$ cat config.mk
export PLATFORM = asap7
export DESIGN_NAME = bram0_loader
export DESIGN_NICKNAME = d
export VERILOG_FILES = /design/src/rtl/bram0_loader.sv
export SDC_FILE = /design/constraint.sdc
export NUM_CORES = 1
export LEC_CHECK = 0
export BUFFER_PORTS_ARGS = -buffer_cell BUFx4_ASAP7_75t_R
export CAP_MARGIN = 20
export CORE_MARGIN = 1.2
export CORE_UTILIZATION = 35
export CORNER = BC
export DETAILED_ROUTE_END_ITERATION = 6
export GPL_ROUTABILITY_DRIVEN = 0
export PLACE_DENSITY = 0.57
export SLEW_MARGIN = 25
export SYNTH_ARGS = -nofsm -noshare
export SYNTH_HDL_FRONTEND = slang
export SYNTH_SLANG_ARGS = --single-unit
$ cat constraint.sdc
# times in ps, capacitances in fF
create_clock -name clk -period 510 [get_ports clk]
set_input_delay 25.5 -clock clk [delete_from_list [all_inputs] [get_ports clk]]
set_output_delay 25.5 -clock clk [all_outputs]
set_load 1 [all_outputs]
$ cat src/rtl/bram0_loader.sv
// Byte-stream loader for BRAM0: packs four stream lanes per word, writes words from address 0,
// then hands the clamped word count to the accessor with a one-cycle start pulse.
module bram0_loader #(
   parameter int CNT_BIT       = 31,
   parameter int DWIDTH_1      = 32,
   parameter int AWIDTH        = 8,
   parameter int MEM_SIZE      = 256,
   parameter int IN_DATA_WIDTH = 8
) (
   input  logic                     clk,
   input  logic                     reset,
   input  logic                     start_load_i,
   input  logic [CNT_BIT-1:0]       word_count_i,
   input  logic                     s_valid_i,
   input  logic [IN_DATA_WIDTH-1:0] s_data_i,
   output logic                     s_ready_o,
   output logic [AWIDTH-1:0]        addr_b0_o,
   output logic                     ce_b0_o,
   output logic                     we_b0_o,
   output logic [DWIDTH_1-1:0]      d_b0_o,
   output logic                     idle_o,
   output logic                     load_o,
   output logic                     done_o,
   output logic                     start_run_o,
   output logic [CNT_BIT-1:0]       run_count_o
);

   localparam logic [1:0] IDLE  = 2'd0;
   localparam logic [1:0] LOAD  = 2'd1;
   localparam logic [1:0] FLUSH = 2'd2;
   localparam logic [1:0] DONE  = 2'd3;

   logic [1:0]                        state;
   logic [CNT_BIT-1:0]                target;
   logic [1:0]                        byte_idx;
   logic [AWIDTH-1:0]                 word_idx;
   logic [DWIDTH_1-IN_DATA_WIDTH-1:0] pack;
   logic [CNT_BIT-1:0]                clamped;
   logic                              accept;
   logic                              last_word;

   assign s_ready_o = (state == LOAD);
   assign idle_o    = (state == IDLE);
   assign load_o    = (state == LOAD) || (state == FLUSH);
   assign accept    = s_valid_i & s_ready_o;
   assign last_word = (CNT_BIT'(word_idx) == (target - CNT_BIT'(1)));

   // Clamping to the memory depth keeps the word index from ever wrapping.
   assign clamped = (word_count_i > CNT_BIT'(MEM_SIZE)) ? CNT_BIT'(MEM_SIZE) : word_count_i;

   always_ff @(posedge clk) begin
      if (reset) begin
         state       <= IDLE;
         target      <= '0;
         byte_idx    <= '0;
         word_idx    <= '0;
         pack        <= '0;
         addr_b0_o   <= '0;
         d_b0_o      <= '0;
         ce_b0_o     <= 1'b0;
         we_b0_o     <= 1'b0;
         done_o      <= 1'b0;
         start_run_o <= 1'b0;
         run_count_o <= '0;
      end else begin
         ce_b0_o     <= 1'b0;
         we_b0_o     <= 1'b0;
         done_o      <= 1'b0;
         start_run_o <= 1'b0;
         run_count_o <= '0;
         case (state)
            IDLE: begin
               if (start_load_i) begin
                  target   <= clamped;
                  byte_idx <= '0;
                  word_idx <= '0;
                  if (clamped == '0) begin
                     state  <= DONE;
                     done_o <= 1'b1;
                  end else begin
                     state <= LOAD;
                  end
               end
            end
            LOAD: begin
               if (accept) begin
                  // The fourth lane completes the word; the write lands while the next word packs.
                  if (byte_idx == 2'd3) begin
                     ce_b0_o   <= 1'b1;
                     we_b0_o   <= 1'b1;
                     addr_b0_o <= word_idx;
                     d_b0_o    <= {pack, s_data_i};
                     byte_idx  <= '0;
                     if (last_word) begin
                        state <= FLUSH;
                     end else begin
                        word_idx <= word_idx + AWIDTH'(1);
                     end
                  end else begin
                     pack     <= {pack[DWIDTH_1-2*IN_DATA_WIDTH-1:0], s_data_i};
                     byte_idx <= byte_idx + 2'd1;
                  end
               end
            end
            FLUSH: begin
               state       <= DONE;
               done_o      <= 1'b1;
               start_run_o <= 1'b1;
               run_count_o <= target;
            end
            DONE: begin
               state <= IDLE;
            end
            default: begin
               state <= IDLE;
            end
         endcase
      end
   end

endmodule
==> results of run 1 <==
## area by class of cell
cell class | count | share of cell area (%)
flip-flops and latches | 97 | 36.8
multi-input cells | 249 | 34.9
repair buffers | 121 | 15.8
inverters | 84 | 4.78
well taps | 98 | 3.71
clock inverters | 6 | 1.40
clock buffers | 10 | 1.35
tie cells | 22 | 1.25
## stage by stage
stage               util (%)  hold slack [ps]  instance area, um^2
finish                  43.6             2.70                 76.9
floorplan                  -             28.1                 63.6
global route            43.6            0.219                 76.9
global placement        41.2             42.0                 72.7
detailed placement      41.2             42.3                 72.7
CTS                     43.1             1.21                 76.1
## power by group through the flow
stage / Sequential [mW] / Combinational (mW) / Clock [mW]
floorplan: 0.311 / 0.0370 / 0
global placement: 0.313 / 0.0480 / 0
detailed placement: 0.313 / 0.0483 / 0
CTS: 0.301 / 0.0513 / 0.174
global route: 0.302 / 0.0546 / 0.181
finish: 0.301 / 0.0516 / 0.171
## worst reg2reg max path, delay by kind of cell, from the launching register on
family / cells / stage delay, ps
AND/OR/NAND/NOR: 2 / 64
buffers and inverters: 2 / 60
AO/OA/AOI/OAI: 2 / 45
flip-flops: 1 / 63
## registers in the layout (all words and copies together) (netlist names)
signal and count:
state 2, addr_b0_o 8, d_b0_o 32, done_o 1, target 9, pack 24, run_count_o 9, byte_idx 2
word_idx 8, we_b0_o 1, start_run_o 1
## placed cells by master (no fill, tap or decap), types with 3 or more instances in the layout
cell type    n
AND4x1       3
OR5x1        4
OR2x2       11
AO21x1       6
BUFx2       20
BUFx4      107
AND2x2       5
AO22x1       9
OAI21x1      5
OR4x1        7
AOI211x1     3
DFFHQNx1    97
NOR2x1      14
TIELOx1     22
NAND2x1     62
OA211x2     72
OA21x2       6
OR3x1       11
INVx1       84
XNOR2x2     11
AND3x1       7
## cell usage after synthesis (all sizes together), types with 3 or more instances
master	count
OR2	11
AO21	6
DFFHQN	97
AND4	4
AOI211	3
OA21	6
AO22	9
OR5	4
BUF	50
OR3	11
OR4	7
AND2	5
XNOR2	12
NAND2	62
AND3	9
OA211	72
INV	84
OAI21	5
NOR2	14
## worst paths after layout
| kind | cells past startpoint | slack, ps | endpoint | from |
|---|---|---|---|---|
| min | 3 | 3 | target[3] | word_count_i[3] |
| max | 6 | 271 | word_idx[0] | state[0] |
| max reg2reg | 6 | 271 | word_idx[0] | state[0] |
| min reg2reg | 1 | 42 | run_count_o[8] | target[8] |
## kinds of logic (layout without fill, tap and decap cells)
kind of cell              after synthesis  count (layout)  synth area share, %
AOI/OAI and AO/OA                     106             106                 20.6
DFF                                    97              97                 45.1
and+or+nand+nor                       130             130                 18.9
other                                   1              22               0.0698
xor gates and xnor gates               13              13                 3.35
buffers and inverters                 134             221                 12.0
## metal layers
layer / vias up / global-route usage, % / wire, um
M7: - / 0 / 0
M6: 2 / 0 / 0
M5: 2 / 1.85 / 62
M4: 81 / 3.28 / 112
M3: 214 / 12.3 / 592
M2: 2238 / 12.4 / 465
M1: 1748 / - / -
## what timing repair did
| item | 4_1_cts | 5_1_grt |
|---|---|---|
| hold buffers | 17 | 3 |
| hold endpoints to repair | 18 | 3 |
| setup buffers | 0 | 0 |
==> flow_summary.ini, run 1 <==
[synth]
yosys-top-cells-area = DFFHQNx1, OA211x2, NAND2x1
yosys.cell_types.count = 32
yosysTopAreaCell = DFFHQNx1
syn-mean-instance-area_um2 = 0.130
yosysTopAreaCellShare_pct = 45.1
async_reset_ff_share_pct = 0
yosysWarnings = 1
synth_area_um2 = 62.7
synthFlopType = DFFHQNx1
seq_area_frac_synth_pct = 45.1
synthCells = 481
synth_seq_cells = 97

[detailed_routing]
postRouteAntennaNets = 0
dr.first_iter.drc_count = 85
vias = 4285
avgRoutedWirePerCell_um = 1.79
drt_pass1_iterations = 4
avgViaCountPerCell = 6.24
wirelength_um = 1230
drc = 0

[clocking]
clkTransAtPathRegs_ps = 23
cts.repair.resized = 0
clockBufferDepth = 2
cts_sinks = 97
htree_levels = 3
clk_latency_ps = 51
cts_buffers = 9
clockRootBuffer = BUFx4
cts_tree = done

[critical_path]
critical_path.cell_chain = INVx1, AND2x2, AND3x2, BUFx16f, AO21x1, OA211x2
crit_type = flop to flop
critPathRequiredTime_ps = 553
worst_setup_path_end_kind = flop
crit_path_start_kind = flop
cp_num_buf_inv = 2
crit_family = simple AND/OR/NAND/NOR gates
crit_slowest_cell = DFFHQNx1
max_stage_delay_ps = 63
worst_ep_arrival_time_ps = 282
worst-path-max-fanout = 27

[run]
maxCapViolations = 0

[power]
max-vdd-ir-drop_v = 0.00210
power.total_uw = 524
clockPowerShare_pct = 32.7
leakage_nw = 51.3
seqPwrFrac_pct = 57.4
pwr-share-comb_pct = 9.8
p_switching_uw = 143
power_density_nw_per_um2 = 6810
power.internal_uw = 381
switching_share_pct = 27.2

[finish]
areaGrowthSynthToFinish_pct = 22.7
fill_cells = 863
antenna_cells = 0
drive_gt1_share_pct = 42.4
layout.nets = 627
multi_input_area_um2 = 26.9
final_cell_count_no_fill = 687
seqCellArea_um2 = 28.3

[die]
die_h_um = 15.8
rows = 49
die_x_um = 15.8
initial_core_util_pct = 35.5
io_pins = 121
dieArea_um2 = 249
design.core.area_um2 = 176

[placement]
dp_slack_ps = 228
port_buffers = 98
placed_cells = 649
hpwl_um = 918

[sta]
slew_headroom_pct = 57.9
tns_ps = 0
setup_viol = 0
finalCritPeriodShare_pct = 46.9
slew_violations = 0
rsz0062_at_grt = no
max_freq_mhz = 4180
hold_violations = 0
final.setup_skew_ps = 4.62
fin_ws_ps = 271
worstMarginPinSlew_ps = 135
finalCriticalPeriod_ps = 239

[outcome]
outcome = completed

[global_routing]
grt_max_degree = 75
grt_pass1_wl_um = 1960
grt_usage_pct = 6.10
grt.overflow.total = 0
grt_pass1_vias = 4082

[hold_path]
hold_class = input port to flop
Power figures use the tool's default switching activity.
==> run 2, diff against run 1 <==
--- a/config.mk
+++ b/config.mk
@@ -12,7 +12,7 @@
 export CORNER = BC
 export DETAILED_ROUTE_END_ITERATION = 6
 export GPL_ROUTABILITY_DRIVEN = 0
-export PLACE_DENSITY = 0.57
+export PLACE_DENSITY = 0.59
 export SLEW_MARGIN = 25
 export SYNTH_ARGS = -nofsm -noshare
 export SYNTH_HDL_FRONTEND = slang
==> constraint.sdc (replaced) <==
# times in ps, capacitances in fF
create_clock -name clk -period 213 [get_ports clk]
set_input_delay 10.65 -clock clk [delete_from_list [all_inputs] [get_ports clk]]
set_output_delay 10.65 -clock clk [all_outputs]
set_load 1 [all_outputs]
==> flow_summary.ini, run 2 (synthesis gave the netlist of run 1 again) <==
[sta]
setup_viol = 9
max_freq_mhz = 4410
fin_ws_ps = -13.8
hold_violations = 0
worstMarginPinSlew_ps = 93.7
final.setup_skew_ps = 4.12
tns_ps = -72.8
rsz0062_at_grt = yes
slew_violations = 0
finalCriticalPeriod_ps = 227
timing.hold.ws_ps = 2.84
finalCritPeriodShare_pct = 106
slew_headroom_pct = 70.7

[power]
max-vdd-ir-drop_v = 0.00508
power_density_nw_per_um2 = 16400
leakage_nw = 56.5

[critical_path]
rr_endpoint = word_idx[2]
worst_ep_arrival_time_ps = 277
crit_path_start_kind = flop
r2r_start = target[2]
ff2ff_path_depth = 8
crit_start = target[2]
crit_type = flop to flop
worst_setup_path_end_kind = flop
crit_end = word_idx[2]
rrSetupSlack_ps = -14
worst-path-max-fanout = 4
critPathRequiredTime_ps = 263

[die]
die_h_um = 15.8
io_pins = 121
dieArea_um2 = 249
design.core.area_um2 = 176
rows = 49
die_x_um = 15.8
initial_core_util_pct = 35.5

[detailed_routing]
dr_wl_m3_um = 613
avgRoutedWirePerCell_um = 1.72
dr.first_iter.drc_count = 108
vias = 4491
postRouteAntennaNets = 0
wl_m4_um = 105
drc = 0
wirelength_um = 1280
wl_m2_um = 476
drt_pass1_iterations = 4
avgViaCountPerCell = 6.05

[finish]
final_cell_count_no_fill = 742
largest-register = d_b0_o
drive_gt1_share_pct = 47.5
areaGrowthSynthToFinish_pct = 30.2
final_cell_mix = BUFx4, DFFHQNx1, INVx1, OA211x2, NAND2x1
layout.nets = 682
fin_util_pct = 46.3
antenna_cells = 0
largest_reg_flops = 32
final_common_cell = BUFx4
fill_cells = 885
reg.largest.list = d_b0_o (32), pack (24)

[global_routing]
grt_max_degree = 69
grt_util_m3_pct = 12.9
m4_usage_pct = 2.61
grt.overflow.total = 0
grt_pass1_vias = 4473
grt_pass1_wl_um = 2030
busiest_layer = M3
grt_use_m2_pct = 12.7
grt_usage_pct = 6.29

[clocking]
cts_sinks = 97
clockBufferDepth = 2
cts_buffers = 9
cts_tree = done
clkTransAtPathRegs_ps = 24
htree_levels = 3
clockRootBuffer = BUFx4
clk_latency_ps = 51

[hold_path]
hold_class = input port to flop

[placement]
dp_slack_ps = -15.5
port_buffers = 98
hpwl_um = 968
placed_cells = 675

[outcome]
outcome = complete, but fails checks
violations = setup timing

[run]
maxCapViolations = 0
-- run 2: changes by cell type in the layout (fill, tap and decap cells not counted), sizes merged --
cell,before,now
BUF,131,186
-- run 2: how the worst min path moves through the flow --
stage | from | to | slack [ps] | depth (start not counted)
after global placement | word_count_i[2] | target[2] | 31 | 2
final | start_load_i | target[8] | 3 | 4
after floorplan | word_count_i[0] | target[0] | 13 | 1
after global routing | start_load_i | target[8] | 1 | 4
after detailed placement | word_count_i[1] | target[1] | 32 | 2
after CTS | start_load_i | target[8] | 0.8 | 4
-- run 2: metal layers --
| layer | part of all wire, % | up-vias |
|---|---|---|
| M7 | 0 | - |
| M6 | 0 | 0 |
| M5 | 6.5 | 0 |
| M4 | 8.2 | 92 |
| M3 | 48 | 216 |
| M2 | 37 | 2325 |
| M1 | - | 1858 |
-- run 2: what timing repair did --
| action | in CTS | in global routing |
|---|---|---|
| pin swaps | 9 | 12 |
| setup buffers | 5 | 0 |
| endpoints found under the setup margin | 9 | 9 |
| endpoints found under the hold margin | 26 | 0 |
| gates resized for setup | 1 | 1 |
| hold buffers | 46 | 0 |
-- run 2: area by class of cell --
cell class	count	area (um^2)	area share, %
clock buffer	10	1.36	1.66
clock inverter	6	1.14	1.39
inverter	84	3.69	4.52
multi-input combinational	249	26.9	32.9
sequential	97	28.3	34.6
tap	98	2.86	3.50
tie	22	0.962	1.18
timing repair buffer	176	16.5	20.2
-- run 2: through the flow --
stage,instance area [um^2],power (mW)
4_1_cts,81.6,1.35
5_1_grt,81.6,1.37
2_1_floorplan,63.6,0.833
3_3_place_gp,75.2,0.869
3_5_place_dp,75.2,0.870
6_report,81.6,1.34
-- run 2: worst max-delay path: stages (launching register included) --
cell	delay (ps)
DFFHQNx1	45
BUFx3	16
AND3x1	19
XNOR2x2	25
OR3x1	26
OR3x1	26
OA31x2	24
AO21x1	18
OA211x2	26
-- run 2: power breakdown --
| group | switching, mW | total, mW | internal (mW) |
|---|---|---|---|
| Combinational | 0.0606 | 0.142 | 0.0812 |
| Clock | 0.284 | 0.479 | 0.195 |
| Sequential | 0.0157 | 0.719 | 0.703 |
| Total | 0.360 | 1.34 | 0.980 |
==> run 3, diff against run 2 <==
--- a/config.mk
+++ b/config.mk
@@ -7,11 +7,12 @@
 export LEC_CHECK = 0
 export BUFFER_PORTS_ARGS = -buffer_cell BUFx4_ASAP7_75t_R
 export CAP_MARGIN = 20
-export CORE_MARGIN = 1.2
+export CORE_MARGIN = 1
 export CORE_UTILIZATION = 35
 export CORNER = BC
 export DETAILED_ROUTE_END_ITERATION = 6
 export GPL_ROUTABILITY_DRIVEN = 0
+export MAX_ROUTING_LAYER = M5
 export PLACE_DENSITY = 0.59
 export SLEW_MARGIN = 25
 export SYNTH_ARGS = -nofsm -noshare
==> flow_summary.ini, run 3 (synthesis gave the netlist of run 1 again) <==
[outcome]
outcome = complete, but fails checks
violations = setup timing

[sta]
finalCriticalPeriod_ps = 222
finalCritPeriodShare_pct = 104
rsz0062_at_grt = yes
slew_violations = 0
setup_viol = 9
worstMarginPinSlew_ps = 91.3
final.setup_skew_ps = 4.21
fin_ws_ps = -9.16
hold_violations = 0
max_freq_mhz = 4500
slew_headroom_pct = 71.5

[finish]
drive_gt1_share_pct = 47.8
final_common_cell = BUFx4
antenna_cells = 0
layout.nets = 685
largest-register = d_b0_o
fin_util_pct = 46.4
final_cell_mix = BUFx4, DFFHQNx1, INVx1, OA211x2, NAND2x1
areaGrowthSynthToFinish_pct = 30.5
reg.largest.list = d_b0_o (32), pack (24)
largest_reg_flops = 32

[clocking]
cts_buffers = 9
clk_latency_ps = 51
clockBufferDepth = 2
cts_tree = done
cts_sinks = 97
clockRootBuffer = BUFx4
clkTransAtPathRegs_ps = 23
htree_levels = 3

[global_routing]
grt_usage_pct = 8.77
grt.overflow.total = 0
grt_pass1_vias = 4357
grt_max_degree = 58
grt_pass1_wl_um = 2040

[placement]
port_buffers = 98
hpwl_um = 961
dp_slack_ps = -14.5

[power]
leakage_nw = 56.8
power_density_nw_per_um2 = 15500
max-vdd-ir-drop_v = 0.00526

[die]
design.core.area_um2 = 176
initial_core_util_pct = 35.5
io_pins = 121
die_h_um = 15.4
dieArea_um2 = 237
rows = 49
die_x_um = 15.4

[detailed_routing]
wirelength_um = 1290
vias = 4476
drt_pass1_iterations = 3
dr.first_iter.drc_count = 114
drc = 0
avgViaCountPerCell = 6.01
postRouteAntennaNets = 0
avgRoutedWirePerCell_um = 1.73

[critical_path]
critPathRequiredTime_ps = 254
worst_setup_path_end_kind = flop
crit_path_start_kind = flop
critical_path.cell_chain = AND4x2, AND4x1, XNOR2x2, AOI211x1, AO31x2, BUFx6f, BUFx6f, OAI21x1, AND3x1
crit_slowest_cell = DFFHQNx1
r2r_start = target[0]
max_stage_delay_ps = 45
crit_family = simple AND/OR/NAND/NOR gates
crit_type = flop to flop
worst-path-max-fanout = 6
crit_start = target[0]
cpMostUsedCell = BUFx6f
cp_num_buf_inv = 2
worst_ep_arrival_time_ps = 263

[run]
maxCapViolations = 0

[hold_path]
hold_class = input port to flop
holdCritStartpoint = start_load_i
[run 3: cell type report]
cell class,instances,area [um^2]
multi-input cells,249,26.9
tie cells,22,0.962
well taps,98,2.86
clock buffers,11,1.15
fillers,864,94.6
flip-flops and latches,97,28.3
repair buffers,179,16.9
inverters,84,3.69
clock inverters,5,1.17
[run 3: final timing paths]
check	to	slack (ps)	depth (start not counted)
hold / removal	target[8]	4	4
setup / recovery	word_idx[1]	-9	9
setup reg to reg	word_idx[1]	-9	9
hold reg to reg	run_count_o[8]	42	1
[run 3: through the flow]
stage               cell area, um^2  setup TNS [ps]  power [mW]  std cells  hold slack [ps]
floorplan                      63.6           -67.3       0.833        502             13.3
global placement               75.4           -40.8       0.869        676             31.4
detailed placement             75.4           -73.0       0.869        676             31.5
CTS                            81.8           -56.9        1.27        745             1.87
global route                   81.8           -98.4        1.30        745             2.01
finish                         81.8           -51.2        1.27        745             3.96
[run 3: where the power goes]
part / internal [mW] / switching, mW
Combinational: 0.0808 / 0.0615
Clock: 0.146 / 0.259
Sequential: 0.703 / 0.0155
Total: 0.930 / 0.336
[run 3: worst register-to-register path: stages, from the launching register on]
cell,delay [ps]
DFFHQNx1,45
AND4x2,32
AND4x1,25
XNOR2x2,24
AOI211x1,11
AO31x2,21
BUFx6f,15
BUFx6f,14
OAI21x1,8
AND3x1,19
[run 3: repair_timing]
action,CTS,global route
setup buffers,7,0
hold buffers,46,0
resized for setup,0,2
pin swaps,6,8
endpoints found under the hold margin,21,0
endpoints found under the setup margin,8,9
[run 3: layer usage]
layer  global-route usage [%]  routed length [um]  vias to the layer above
M7                          -                   0                        -
M6                          -                   0                        0
M5                       2.42                  77                        0
M4                       2.99                  98                       84
M3                       13.4                 612                      224
M2                       14.2                 500                     2304
M1                          -                   -                     1864
